===== config.mk =====
export PLATFORM = asap7
export DESIGN_NAME = nn_host_sequencer
export DESIGN_NICKNAME = d
export VERILOG_FILES = /design/src/rtl/nn_host_sequencer.sv
export SDC_FILE = /design/constraint.sdc
export NUM_CORES = 1
export LEC_CHECK = 0
export BUFFER_PORTS_ARGS = -buffer_cell BUFx2_ASAP7_75t_R
export CAP_MARGIN = 20
export CORE_UTILIZATION = 45
export CORNER = TC
export CTS_BUF_LIST = BUFx4_ASAP7_75t_R
export CTS_CLUSTER_DIAMETER = 15
export DETAILED_ROUTE_END_ITERATION = 10
export GPL_TIMING_DRIVEN = 0
export PLACE_DENSITY = 0.67
export REMOVE_ABC_BUFFERS = 1
export SETUP_SLACK_MARGIN = 10.0
export SLEW_MARGIN = 10
export SYNTH_ARGS = -nofsm -noshare
export SYNTH_HDL_FRONTEND = slang
export SYNTH_SLANG_ARGS = --single-unit

===== constraint.sdc =====
# times in ps, capacitances in fF
create_clock -name clk -period 440 [get_ports clk]
set_clock_uncertainty 5 [all_clocks]
set_input_delay 44 -clock clk [delete_from_list [all_inputs] [get_ports clk]]
set_output_delay 44 -clock clk [all_outputs]
set_load 1 [all_outputs]

===== src/rtl/nn_host_sequencer.sv =====
// Host-side driver for the NN top: loads weights/biases from a word ROM, then streams
// a batch of images from a pixel ROM and collects one predicted digit per image.
module nn_host_sequencer #(
    parameter int NUM_PIXELS = 784,
    parameter int L1_ROWS    = 784,
    parameter int L2_ROWS    = 32,
    parameter int WRITE_W    = 16,
    parameter int WADDR_W    = 12,
    parameter int PADDR_W    = 18
) (
    input  logic               clk,
    input  logic               reset,
    input  logic               start,
    input  logic               skipLoad,
    input  logic [7:0]         numImages,
    output logic [WADDR_W-1:0] wordAddr,
    input  logic [WRITE_W-1:0] wordIn,
    output logic [PADDR_W-1:0] pixelAddr,
    input  logic               pixelIn,
    output logic               weightWriteEnable,
    output logic               biasWriteEnable,
    output logic               LayerWriteSelect,
    output logic [9:0]         WriteAddressSelect,
    output logic [WRITE_W-1:0] writeIn,
    input  logic               readyForInputs,
    output logic               inputsInbound,
    output logic               inputPixel,
    input  logic               predictionReady,
    input  logic [3:0]         predictionOut,
    output logic               predictionRecieved,
    output logic               resultValid,
    output logic [3:0]         resultDigit,
    output logic [7:0]         resultIndex,
    output logic               busy,
    output logic               done
);
    localparam int T   = L1_ROWS + L2_ROWS + 2;
    localparam int L1B = L1_ROWS;               // word index of the layer-1 bias
    localparam int L2B = L1_ROWS + L2_ROWS + 1; // word index of the layer-2 bias
    localparam int LCW = $clog2(T + 1);
    localparam int PCW = $clog2(NUM_PIXELS + 1);
    localparam logic [PADDR_W-1:0] NP_A = PADDR_W'(NUM_PIXELS);

    typedef enum logic [2:0] {IDLE, LOAD, WAIT_RDY, STREAM, WAIT_PRED, ACK, FINISH} stateT;

    stateT              state;
    logic [7:0]         numLatched;
    logic [7:0]         n;
    logic [LCW-1:0]     loadCnt;
    logic [PCW-1:0]     pixCnt;
    logic [PADDR_W-1:0] base;
    logic [8:0]         nNext;
    logic               nxtWeight, nxtBias, nxtLayer;
    logic [9:0]         nxtRow;

    assign nNext      = {1'b0, n} + 9'd1;
    assign busy       = (state != IDLE);
    assign writeIn    = (weightWriteEnable || biasWriteEnable) ? wordIn : '0;
    assign inputPixel = inputsInbound & pixelIn;

    // Section decode for the word being fetched this cycle; its write lands next cycle.
    always_comb begin
        nxtWeight = 1'b0;
        nxtBias   = 1'b0;
        nxtLayer  = 1'b0;
        nxtRow    = '0;
        if (loadCnt < LCW'(L1B)) begin
            nxtWeight = 1'b1;
            nxtRow    = 10'(loadCnt);
        end else if (loadCnt == LCW'(L1B)) begin
            nxtBias = 1'b1;
        end else if (loadCnt < LCW'(L2B)) begin
            nxtWeight = 1'b1;
            nxtLayer  = 1'b1;
            nxtRow    = 10'(loadCnt - LCW'(L1B + 1));
        end else begin
            nxtBias  = 1'b1;
            nxtLayer = 1'b1;
        end
    end

    always_ff @(posedge clk or posedge reset) begin
        if (reset) begin
            state              <= IDLE;
            numLatched         <= '0;
            n                  <= '0;
            loadCnt            <= '0;
            pixCnt             <= '0;
            base               <= '0;
            wordAddr           <= '0;
            pixelAddr          <= '0;
            weightWriteEnable  <= 1'b0;
            biasWriteEnable    <= 1'b0;
            LayerWriteSelect   <= 1'b0;
            WriteAddressSelect <= '0;
            inputsInbound      <= 1'b0;
            predictionRecieved <= 1'b0;
            resultValid        <= 1'b0;
            resultDigit        <= '0;
            resultIndex        <= '0;
            done               <= 1'b0;
        end else begin
            resultValid <= 1'b0;
            done        <= 1'b0;
            case (state)
                IDLE: if (start) begin
                    numLatched <= numImages;
                    n          <= '0;
                    base       <= '0;
                    loadCnt    <= '0;
                    wordAddr   <= '0;
                    pixelAddr  <= '0;
                    if (!skipLoad)              state <= LOAD;
                    else if (numImages == 8'd0) state <= FINISH;
                    else                        state <= WAIT_RDY;
                end
                LOAD: begin
                    if (loadCnt == LCW'(T)) begin
                        weightWriteEnable  <= 1'b0;
                        biasWriteEnable    <= 1'b0;
                        LayerWriteSelect   <= 1'b0;
                        WriteAddressSelect <= '0;
                        wordAddr           <= '0;
                        state              <= (numLatched == 8'd0) ? FINISH : WAIT_RDY;
                    end else begin
                        weightWriteEnable  <= nxtWeight;
                        biasWriteEnable    <= nxtBias;
                        LayerWriteSelect   <= nxtLayer;
                        WriteAddressSelect <= nxtRow;
                        wordAddr           <= WADDR_W'(loadCnt + LCW'(1));
                        loadCnt            <= loadCnt + LCW'(1);
                    end
                end
                WAIT_RDY: begin
                    // Address of pixel 0 is held so its data is already out when streaming starts.
                    pixelAddr <= base;
                    if (readyForInputs) begin
                        state         <= STREAM;
                        inputsInbound <= 1'b1;
                        pixelAddr     <= base + PADDR_W'(1);
                        pixCnt        <= '0;
                    end
                end
                STREAM: begin
                    if (pixCnt == PCW'(NUM_PIXELS - 1)) begin
                        inputsInbound <= 1'b0;
                        state         <= WAIT_PRED;
                    end else begin
                        pixCnt    <= pixCnt + PCW'(1);
                        pixelAddr <= pixelAddr + PADDR_W'(1);
                    end
                end
                WAIT_PRED: if (predictionReady) begin
                    resultDigit        <= predictionOut;
                    predictionRecieved <= 1'b1;
                    state              <= ACK;
                end
                ACK: if (!predictionReady) begin
                    predictionRecieved <= 1'b0;
                    resultValid        <= 1'b1;
                    resultIndex        <= n;
                    n                  <= n + 8'd1;
                    base               <= base + NP_A;
                    pixelAddr          <= base + NP_A;
                    state              <= (nNext < {1'b0, numLatched}) ? WAIT_RDY : FINISH;
                end
                FINISH: begin
                    done  <= 1'b1;
                    state <= IDLE;
                end
                default: state <= IDLE;
            endcase
        end
    end
endmodule


After elaboration in Yosys (flattened, before gate mapping)

Index checks and enable logic that the tools add are counted.

Flip-flop bits (word level): 116
Bits in latches: 0
Bits in writable memories: 0
ROM bits: 0
Input bits: 35
Word-level logic and storage cells: 124
Memories kept: 0

Add/sub/neg operators: 9
Multipliers: 0
Divide/modulo/power cells: 0
$lt $le $gt $ge: 3
Eq/ne operators: 17
Shift-type cells: 0
Muxes and demuxes: 54
Bitwise gates (word level): 2
Reductions and logical operators: 21

Operators with widths:

| kind                                                             | count |
|---|---|
| 10-bit two-way mux                                               | 8 |
| 18-bit two-way mux                                               | 4 |
| 18-bit one-hot mux with 4 select lines                           | 1 |
| 10-bit one-hot mux with 2 select lines                           | 2 |
| 18-bit by 1-bit adder with 18-bit output, second input constant  | 2 |
| 18-bit one-hot mux with 2 select lines                           | 1 |
| 10-bit equality test, second input constant                      | 3 |
| 3-bit two-way mux                                                | 10 |
| 12-bit one-hot mux with 2 select lines                           | 1 |
| 10-bit by 1-bit adder with 10-bit output, second input constant  | 2 |
| 10-bit < comparator, second input constant                       | 2 |
| 18-bit by 10-bit adder with 18-bit output, second input constant | 1 |
| 1-bit two-way mux                                                | 18 |
| 3-bit one-hot mux with 6 select lines                            | 1 |
| 8-bit zero test                                                  | 2 |
| 16-bit two-way mux                                               | 1 |
| 8-bit two-way mux                                                | 2 |
| 2-bit inequality test, second input constant                     | 8 |
| 8-bit one-hot mux with 2 select lines                            | 1 |
| 3-bit AND reduction                                              | 5 |
| 12-bit two-way mux                                               | 1 |
| 10-bit by 1-bit adder with 11-bit output, second input constant  | 1 |
| 11-bit two-way mux                                               | 1 |
| 10-bit subtractor, second input constant                         | 1 |
| other kinds (17)                                                 | 27 |

Logic depth before layout (Yosys ltp)

Gate-level depths: netlist (run 1).

Depth after elaboration: 5
Gate-level depth with buffers: 10
Depth with buffers taken out: 8

Worst setup path before layout (run 1)

OpenSTA, ideal clock, no wires.

Path kind: register to register
Start: register pixCnt[2]
End: register pixelAddr[14]
Setup time: 27.8 ps
Data arrival time: 303.1 ps
Slack: 104.1 ps
Stages on the path, launching flop included: 7
Buffers on the path: 0
Clock period less this slack: 335.9 ps
Path through: DFFASRHQNx1 > OR4x1 > OR5x1 > OR2x6 > AND2x4 > OA211x2 > AOI22x1

Longest elaborated chain between the ends: 3

RTL lines:

| what                                   | RTL line | source |
|---|---|---|
| start: declaration                     | 50       | `logic [PCW-1:0] pixCnt;` |
| start signal: assignment               | 149      | `pixCnt <= pixCnt + PCW'(1);` |
| 10-bit equality test                   | 145      | `if (pixCnt == PCW'(NUM_PIXELS - 1)) begin` |
| 2-bit inequality test (no source line) | --       |  |
| 4-bit AND reduction (no source line)   | --       |  |
| end signal: assignment                 | 140      | `pixelAddr <= base + PADDR_W'(1);` |
| end signal: assignment                 | 150      | `pixelAddr <= pixelAddr + PADDR_W'(1);` |
| end signal: assignment                 | 164      | `pixelAddr <= base + NP_A;` |
| end: declaration                       | 18       | `output logic [PADDR_W-1:0] pixelAddr,` |

Every way passes these cells.
A chain may end at the register's enable or synchronous reset.

Final worst setup path (run 1)

Start: register state[2]
End: register pixelAddr[16]

Longest elaborated chain between the ends: 3
Elaborated cells between the ends (all ways): 10

RTL lines:

| what                                                                         | RTL line | source |
|---|---|---|
| start: declaration                                                           | 46       | `stateT state;` |
| start signal: assignment                                                     | 124      | `state <= (numLatched == 8'd0) ? FINISH : WAIT_RDY;` |
| start signal: assignment                                                     | 165      | `state <= (nNext < {1'b0, numLatched}) ? WAIT_RDY : FINISH;` |
| 3-bit equality test (tied with other cells)                                  | 105      | `case (state)` |
| 4-bit nonzero test (no source line) or 2-bit inequality test (tied branches) | --       |  |
| 4-bit AND reduction (no source line)                                         | --       |  |
| end signal: assignment                                                       | 136      | `pixelAddr <= base;` |
| end signal: assignment                                                       | 140      |  |
| end signal: assignment                                                       | 150      |  |

Several ways; a longest one is shown, not always the timed one.

==> impl_results.md, run 1 <==
* Outcome: completed
* ANT nets after route at 0
* First-pass GRT wire length at 3288 um
* Final wirelength at 2025 um
* M2 Wirelength at 801 um
* CP endpoint kind: flip-flop
* Crit-path max FO at 22
* Num ports at 112
* Worst EP required at 488 ps
* Total clock buffers created by CTS at 9
* Initial Util at 0.4586
* Worst skew pair latency at 72 ps
* Sw frac at 0.4365
* Register share of total power at 0.343
* Via density at 6.935
* Synthesized netlist cell count at 733
* CP startpoint kind: flip-flop
* Gr ovfl total at 0
* DP HPWL at 1453 um
* Max-slew violation count at 0
* Number of global-route vias before repair at 6818
* Crit path buf inv count at 2
* Clk Tree Root Cell: BUFx4
* Leakage at 85.73 nW
* Layout cell share with drive strength beyond 1 at 0.3257
* Int Pwr at 0.7506 mW
* Syn_area_per_cell at 0.1350 um2
* Synth warn at 1
* Total track usage at 0.08721
* Die height at 16.83 um
* Post-layout nets at 991
* Worst-case vdd ir drop at 3.962 mV
* CP max stage cell: DFFASRHQNx1
* Seq/Total Area, Yosys at 0.4254
* FP Rows at 54
* Top delay family on crit path: simple AND/OR/NAND/NOR gates
* Min Tclk post-route at 419.4 ps
* Fin util at 0.5455
* Die W at 16.83 um
* Number of port buffers at 110
* Fmax at 2384 MHz
* First DRT Iteration DRCs at 250
* Storage cell area at 42.08 um2
* Antenna Cells at 0
* Comb power frac at 0.535
* Cell variety after synth at 43
* Largest net degree at the start of global routing at 53
* CP max stage delay at 80 ps
* Final setup fails at 0
* Via Count at 7414
* Cell Pwr Density at 11320 nW/um2
* Wire per inst at 1.894 um
* NetSw at 0.5816 mW
* DR WL M4 at 164 um
* M3 wire length at 998 um
* Final Hold Viols at 0
* Setup_tns at 0 ps
* Clk network pwr share at 0.122
* Final Power at 1.332 mW
* Area of the die at 283.1 um2
* Maximum root-to-sink buffer count at 2
* Most common cell on crit path: NAND2x2
* Synthesized flop and latch total at 111
* CTS tree: built
* Htree depth at 3
* Worst-path cell chain: INVx1 -> AND3x2 -> NAND2x2 -> INVx3 -> AO21x1 -> NAND2x2 -> AND2x2 -> AOI21x1
* Mapped cell area at 98.93 um2
* DP Area at 112.5 um2
* Drt pass-1 iters at 4
* Fin crit share at 0.9533
* Top_reg_cell synth: DFFASRHQNx1
* Slew @ Worst Pin at 186.6 ps
* Clock transition at the registers of the reported paths at 33 ps
* Area Overhead vs Synth at 18.95%
* Critical path data arrival time at 468 ps
* Multi-input gate area in the final layout at 48.99 um2
* Asr flop ratio synth at 1.000
* Min-Delay Path Class: in2reg
* Design area at 117.7 um2
* Crit Path Class: reg2reg
* Max-cap violations at 0
* CTS Sinks at 111
* Slew margin rel. at 0.4168
* Total core area at 215.7 um2
* Unrepaired setup endpoints after global routing: yes
* Final hold slack at 5.613 ps
* RD Place Congestion at 0.5697
* DRC viols at 0
* Filler Cell Count at 1202
==> synthesized netlist by cell type (3+ instances only) <==
cell type    instances  share of area
DFFASRHQNx1        111           0.43
INVx1              102          0.045
AO21x1              71          0.063
OA21x2              49          0.051
NAND2x1             43          0.038
OR3x1               43          0.038
AND2x2              38          0.034
OAI21x1             37          0.044
BUFx2               33          0.024
AND3x1              26          0.023
AOI21x1             19          0.022
NOR2x1              19          0.017
OR2x2               18          0.016
OR4x1               17          0.018
OA211x2             15          0.018
AO32x1              14          0.017
OAI22x1             10          0.015
XNOR2x2             10          0.016
AND4x1               8         0.0083
BUFx3                7         0.0062
AO22x1               4         0.0053
OR5x1                4         0.0047
OA222x2              3         0.0053
OA31x2               3         0.0066
XOR2x2               3         0.0049
==> sequential cells by signal (all words and copies together) (netlist names), 3 cells and up <==
register / cells
WriteAddressSelect: 10
base: 14
loadCnt: 10
n: 8
numLatched: 8
pixCnt: 10
pixelAddr: 18
resultDigit: 4
resultIndex: 8
state: 3
wordAddr: 11
==> worst reg2reg max path, delay by kind of cell, from the launching register on <==
kind / cells / stage delay (ps)
buffers and inverters: 2 / 77
AOI/OAI and AO/OA: 2 / 62
DFF: 1 / 80
and+or+nand+nor: 4 / 180
==> cell families (layout without fill, tap and decap cells) <==
kind of cell / count (synthesis) / count (layout) / share of synthesized area
xor+xnor: 13 / 13 / 0.02108
simple gates: 227 / 227 / 0.2113
fa+ha+maj: 1 / 1 / 0.001326
compound gates: 234 / 234 / 0.2612
buf+inv: 145 / 263 / 0.07885
flops: 111 / 111 / 0.4254
other cells: 2 / 112 / 0.0008843
==> through the flow <==
step | setup slack, ps | std cells
4_1_cts | 15.44 | 1064
6_report | 20.57 | 1069
3_5_place_dp | -99.18 | 1021
3_3_place_gp | -102.4 | 1019
2_1_floorplan | -20.89 | 801
5_1_grt | 2.302 | 1069
==> what timing repair did <==
item	CTS	global route
setup buffers	8	1
endpoints found under the setup margin	43	7
pin swaps	3	1
resized for setup	3	0
hold buffers	19	4
endpoints found under the hold margin	36	4
==> final cells by class <==
class,instances,share of cell area
Tie cell,112,0.04163
Clock buffer,9,0.007806
Multi-Input combinational cell,475,0.4163
Sequential cell,111,0.3576
Tap cell,108,0.02676
Inverter,103,0.03890
Clock inverter,7,0.01351
Timing Repair Buffer,144,0.09751
==> cells in the final DEF, fill, tap and decap left out, types with 8 or more instances in the layout <==
cell type and count:
OR3x1 43, DFFASRHQNx1 111, AO21x1 71, AND2x2 38, INVx1 101, BUFx2 133, XNOR2x2 10, OR2x2 18
OAI21x1 37, OA211x2 15, OR4x1 17, AND3x1 24, AOI21x1 19, OAI22x1 10, BUFx4 9, AND4x1 8
AO32x1 14, TIEHIx1 111, OA21x2 49, NOR2x1 19, NAND2x1 43
==> power by group through the flow <==
stage / combinational [mW] / sequential, mW / clock (mW)
2_1_floorplan: 0.543 / 0.462 / 0
3_3_place_gp: 0.671 / 0.477 / 0
3_5_place_dp: 0.679 / 0.477 / 0
4_1_cts: 0.704 / 0.462 / 0.166
5_1_grt: 0.750 / 0.466 / 0.174
6_report: 0.713 / 0.457 / 0.162
==> metal layers <==
metal,up-vias,track usage,part of all wire
M5,0,0.02052,0.030
M7,-,0,0
M1,2846,-,-
M2,4120,0.2040,0.40
M6,0,0,0
M3,371,0.1763,0.49
M4,77,0.02549,0.081
==> final timing paths <==
| check | cells after the start | endpoint | slack, ps | startpoint |
|---|---|---|---|---|
| setup / recovery | 8 | pixelAddr[16]$_DFFE_PP0P_ | 21 | state[2]$_DFFE_PP0P_ |
| max in group asynchronous | 6 | numLatched[1]$_DFFE_PP0P_ | 300 | reset |
| min in group asynchronous | 4 | WriteAddressSelect[2]$_DFFE_PP0P_ | 9 | reset |
| hold reg to reg | 1 | WriteAddressSelect[6]$_DFFE_PP0P_ | 49 | WriteAddressSelect[6]$_DFFE_PP0P_ |
| hold / removal | 4 | base[12]$_DFFE_PP0P_ | 6 | predictionReady |
| setup reg to reg | 8 | pixelAddr[16]$_DFFE_PP0P_ | 21 | state[2]$_DFFE_PP0P_ |
Power figures use the tool's default switching activity.
==> run 2, diff against run 1 <==
REMOVE_ABC_BUFFERS = default   (was 1)
==> impl_results.md, run 2 (same netlist as run 1, synthesis figures left out) <==
* Outcome: completed
* CTS tree: built
* ANT nets after route at 0
* Final wirelength at 2129 um
* Worst-case vdd ir drop at 3.505 mV
* Fin crit share at 0.8484
* Crit-path max FO at 10
* Hold Crit Start: numImages[1]
* Most frequent cells in the layout: BUFx2 (161), DFFASRHQNx1 (111), TIEHIx1 (111), INVx1 (101), AO21x1 (71)
* First-pass GRT wire length at 3398 um
* DP HPWL at 1605 um
* Area Overhead vs Synth at 19.91%
* Initial Util at 0.4586
* First DRT Iteration DRCs at 204
* Final hold slack at 5.401 ps
* Design area at 118.6 um2
* Final setup fails at 0
* Inst Count DP at 1062
* Clock transition at the registers of the reported paths at 32 ps
* Post-layout nets at 1019
* Via density at 6.934
* Layout cell share with drive strength beyond 1 at 0.3428
* Setup bufs post-CTS at 0
* CTS Sinks at 111
* Post-CTS sizing at 0
* Commonest non-fill, non-tap cell in the layout: BUFx2
* Worst r2r src: state[2]$_DFFE_PP0P_
* Hold EP: numLatched[1]$_DFFE_PP0P_
* Hold depth at 3
* Maximum root-to-sink buffer count at 2
* Reg2reg setup slack at 67 ps
* Number of port buffers at 109
* Die W at 16.83 um
* Reg2Reg Depth at 10
* Clk Tree Root Cell: BUFx4
* Min-Delay Path Class: in2reg
* Max-slew violation count at 0
* Max-cap violations at 0
* Largest net degree at the start of global routing at 52
* Crit Path Class: reg2reg
* Die height at 16.83 um
* Leakage at 88.91 nW
* Total clock buffers created by CTS at 9
* Final Power at 1.348 mW
* Num ports at 112
* Total core area at 215.7 um2
* Worst EP required at 485 ps
* CP startpoint kind: flip-flop
* Drt pass-1 iters at 4
* Htree depth at 3
* Slew @ Worst Pin at 89.86 ps
* DP Area at 115.6 um2
* Via Count at 7607
* Gr ovfl total at 0
* Worst R2R End: pixelAddr[11]$_DFFE_PP0P_
* Area of the die at 283.1 um2
* Number of global-route vias before repair at 6779
* Fmax at 2679 MHz
* Top Registers: pixelAddr: 18 flops, base: 14 flops, wordAddr: 11 flops
* Final Hold Viols at 0
* Worst skew pair latency at 70 ps
* Min Tclk post-route at 373.3 ps
* FP Rows at 54
* Critical path data arrival time at 418 ps
* Wire per inst at 1.941 um
* Cell Pwr Density at 11360 nW/um2
* Total track usage at 0.09115
* Unrepaired setup endpoints after global routing: no
* CP endpoint kind: flip-flop
* Layout Cells excl Fill at 1097
* Slew margin rel. at 0.7192
* Antenna Cells at 0
* Largest register FFs at 18
* Biggest register: pixelAddr
* DRC viols at 0
* RD Place Congestion at 0.5691
* Critical path origin: state[2]$_DFFE_PP0P_
[run 2: through the flow]
stage | setup WS [ps] | setup TNS [ps] | util
2_1_floorplan | 94.56 | 0 | -
3_3_place_gp | -15.23 | -1122 | 0.5323
3_5_place_dp | 70.29 | 0 | 0.5360
4_1_cts | 68.37 | 0 | 0.5485
5_1_grt | 49.22 | 0 | 0.5499
6_report | 66.71 | 0 | 0.5499
[run 2: how the worst max path moves through the flow]
stage / to / depth (start not counted)
2_1_floorplan: LayerWriteSelect$_DFFE_PP0P_ / 1
3_3_place_gp: resultIndex[3]$_DFFE_PP0P_ / 2
3_5_place_dp: pixelAddr[11]$_DFFE_PP0P_ / 10
4_1_cts: pixelAddr[11]$_DFFE_PP0P_ / 10
5_1_grt: pixelAddr[11]$_DFFE_PP0P_ / 10
6_report: pixelAddr[11]$_DFFE_PP0P_ / 10
[run 2: what timing repair did]
item,in CTS,in global routing
hold endpoints to repair,41,4
setup endpoints to repair,0,0
hold buffers,15,4
[run 2: final cells by class]
| cell class | instances | area, um2 |
|---|---|---|
| fill | 1261 | 97.10 |
| tie | 112 | 4.899 |
| clock inverter | 4 | 0.3791 |
| buffer | 42 | 3.281 |
| timing repair buffer | 130 | 10.09 |
| sequential | 111 | 42.08 |
| clock buffer | 12 | 1.225 |
| inverter | 103 | 4.564 |
| tap | 108 | 3.149 |
| multi-input combinational | 475 | 48.96 |
[run 2: power by group]
part | total [mW] | internal, mW | leakage [nW] | switching [mW]
Sequential | 0.439 | 0.356 | 17.4 | 0.0828
Clock | 0.154 | 0.0545 | 1.89 | 0.0999
Combinational | 0.754 | 0.358 | 69.6 | 0.396
Total | 1.35 | 0.769 | 88.9 | 0.579
[run 2: layer usage]
layer	vias up	wire [um]	GRT usage	part of all wire
M1	2902	-	-	-
M3	410	1006	0.1751	0.47
M7	-	0	0	0
M4	88	176	0.01759	0.083
M5	0	77	0.02769	0.036
M2	4207	868	0.2273	0.41
M6	0	0	0	0
[run 2: worst max-delay path, stage by stage (launching register included)]
cell         delay [ps]
DFFASRHQNx1          69
INVx1                38
AND3x1               34
BUFx3                30
NAND2x2              23
INVx2                17
AO21x1               42
NAND2x2              16
BUFx3                32
AO21x1               29
AOI21x1              12
==> run 3, diff against run 2 <==
clock period = 390 ps   (was 440 ps; I/O delays follow)
==> impl_results.md, run 3 (same netlist as run 1, synthesis figures left out) <==
* CP max stage delay at 73 ps
* Slew margin rel. at 0.7208
* Final setup fails at 0
* CP max stage cell: DFFASRHQNx1
* CTS tree: built
* DRC viols at 0
* Leakage at 89.58 nW
* Htree depth at 3
* Crit-path max FO at 10
* Initial Util at 0.4586
* DP HPWL at 1605 um
* Min-Delay Path Class: in2async
* Via density at 6.908
* Total core area at 215.7 um2
* Largest net degree at the start of global routing at 52
* Fin crit share at 0.9281
* Reg2reg setup slack at 28 ps
* Worst Slack Setup Final at 28.06 ps
* Worst skew pair latency at 69 ps
* RD Place Congestion at 0.5691
* Post-layout nets at 1028
* Multi-input gate area in the final layout at 48.96 um2
* FP Rows at 54
* Storage cell area at 42.08 um2
* Area of the die at 283.1 um2
* First DRT Iteration DRCs at 199
* Die W at 16.83 um
* Gr ovfl total at 0
* Worst-path cell chain: INVx2 -> AND3x1 -> BUFx3 -> NAND2x2 -> INVx2 -> AO21x1 -> NAND2x2 -> BUFx3 -> AO21x1 -> AOI21x1
* CP endpoint kind: flip-flop
* Commonest non-fill, non-tap cell in the layout: BUFx2
* Final wirelength at 2133 um
* Largest register FFs at 18
* Area Overhead vs Synth at 20.60%
* Wire per inst at 1.929 um
* Worst EP required at 434 ps
* Unrepaired setup endpoints after global routing: no
* Critical path data arrival time at 406 ps
* Maximum root-to-sink buffer count at 2
* Num ports at 112
* Reg2Reg Depth at 10
* Worst R2R End: pixelAddr[11]$_DFFE_PP0P_
* Final Hold Viols at 0
* Max-cap violations at 0
* Inst Count DP at 1062
* CP startpoint kind: flip-flop
* Die height at 16.83 um
* Cell Pwr Density at 12760 nW/um2
* Total track usage at 0.09154
* Crit path depth at 10
* Outcome: completed
* Slew @ Worst Pin at 89.34 ps
* ANT nets after route at 0
* Design area at 119.3 um2
* Top Registers: pixelAddr: 18 flops, base: 14 flops, wordAddr: 11 flops
* Clock transition at the registers of the reported paths at 32 ps
* Setup bufs post-CTS at 0
* Clk Tree Root Cell: BUFx4
* Crit path buf inv count at 4
* M2 Wirelength at 862 um
* Crit Path Class: reg2reg
* Layout cell share with drive strength beyond 1 at 0.3507
* First-pass GRT wire length at 3412 um
* DR WL M4 at 179 um
* Total clock buffers created by CTS at 9
* Number of port buffers at 109
* Most frequent cells in the layout: BUFx2 (170), DFFASRHQNx1 (111), TIEHIx1 (111), INVx1 (99), AO21x1 (71)
* DP Area at 115.6 um2
* Via Count at 7640
* Antenna Cells at 0
* Drt pass-1 iters at 4
* Worst-case vdd ir drop at 3.948 mV
* M3 wire length at 1015 um
* Worst r2r src: state[2]$_DFFE_PP0P_
* Max-slew violation count at 0
* Biggest register: pixelAddr
* Setup WS pre-CTS at 20.29 ps
* Filler Cell Count at 1255
* CTS Sinks at 111
* Fmax at 2763 MHz
* Top delay family on crit path: buffers and inverters
* Number of global-route vias before repair at 6834
* Min Tclk post-route at 361.9 ps
* Layout Cells excl Fill at 1106
==> run 3: cell count changes in the layout (fill, tap and decap cells not counted), sizes merged <==
cell  before  now
BUF      184  193
==> run 3: how the worst max path moves through the flow <==
| stage | from | to | slack [ps] |
|---|---|---|---|
| finish | state[2]$_DFFE_PP0P_ | pixelAddr[11]$_DFFE_PP0P_ | 28 |
| global route | state[2]$_DFFE_PP0P_ | pixelAddr[11]$_DFFE_PP0P_ | 13 |
| CTS | state[2]$_DFFE_PP0P_ | pixelAddr[11]$_DFFE_PP0P_ | 18 |
| detailed placement | state[2]$_DFFE_PP0P_ | pixelAddr[11]$_DFFE_PP0P_ | 20 |
| global placement | reset | resultIndex[3]$_DFFE_PP0P_ | -60 |
| floorplan | reset | LayerWriteSelect$_DFFE_PP0P_ | 50 |
==> run 3: stage by stage <==
stage	setup TNS, ps	hold WS, ps	power [mW]	util
6_report	0	5.265	1.523	0.5531
2_1_floorplan	0	43.47	1.177	-
5_1_grt	0	5.548	1.588	0.5531
4_1_cts	0	0.5401	1.526	0.5516
3_5_place_dp	0	52.08	1.352	0.5360
3_3_place_gp	-6117	51.48	1.345	0.5323
==> run 3: timing repair <==
item,CTS,global route
endpoints found under the hold margin,41,4
hold buffers,24,4
endpoints found under the setup margin,0,7
gates resized for setup,0,2
==> run 3: per-layer routing <==
metal / share of wire / global-route usage / vias up
M7: 0 / 0 / -
M6: 0 / 0 / 0
M4: 0.084 / 0.01759 / 87
M3: 0.48 / 0.1767 / 432
M1: - / - / 2920
M5: 0.035 / 0.02712 / 0
M2: 0.40 / 0.2280 / 4201
==> run 3: final cells by class <==
cell class                 count  area share
multi-input combinational    475      0.4104
sequential                   111      0.3527
timing repair buffer         139     0.09007
tie                          112     0.04106
inverter                     103     0.03849
buffer                        42     0.02750
tap                          108     0.02640
clock buffer                  12     0.01027
clock inverter                 4    0.003177
==> run 3: worst min-delay path, cell delays in order <==
cell and delay [ps]:
BUFx2 15, BUFx2 17, BUFx2 20, INVx4 22
==> run 3: report_power, final <==
part           internal [mW]  switching (mW)  total, mW
clock                 0.0615           0.113      0.174
sequential             0.402          0.0941      0.496
combinational          0.405           0.447      0.852
total                  0.869           0.654       1.52
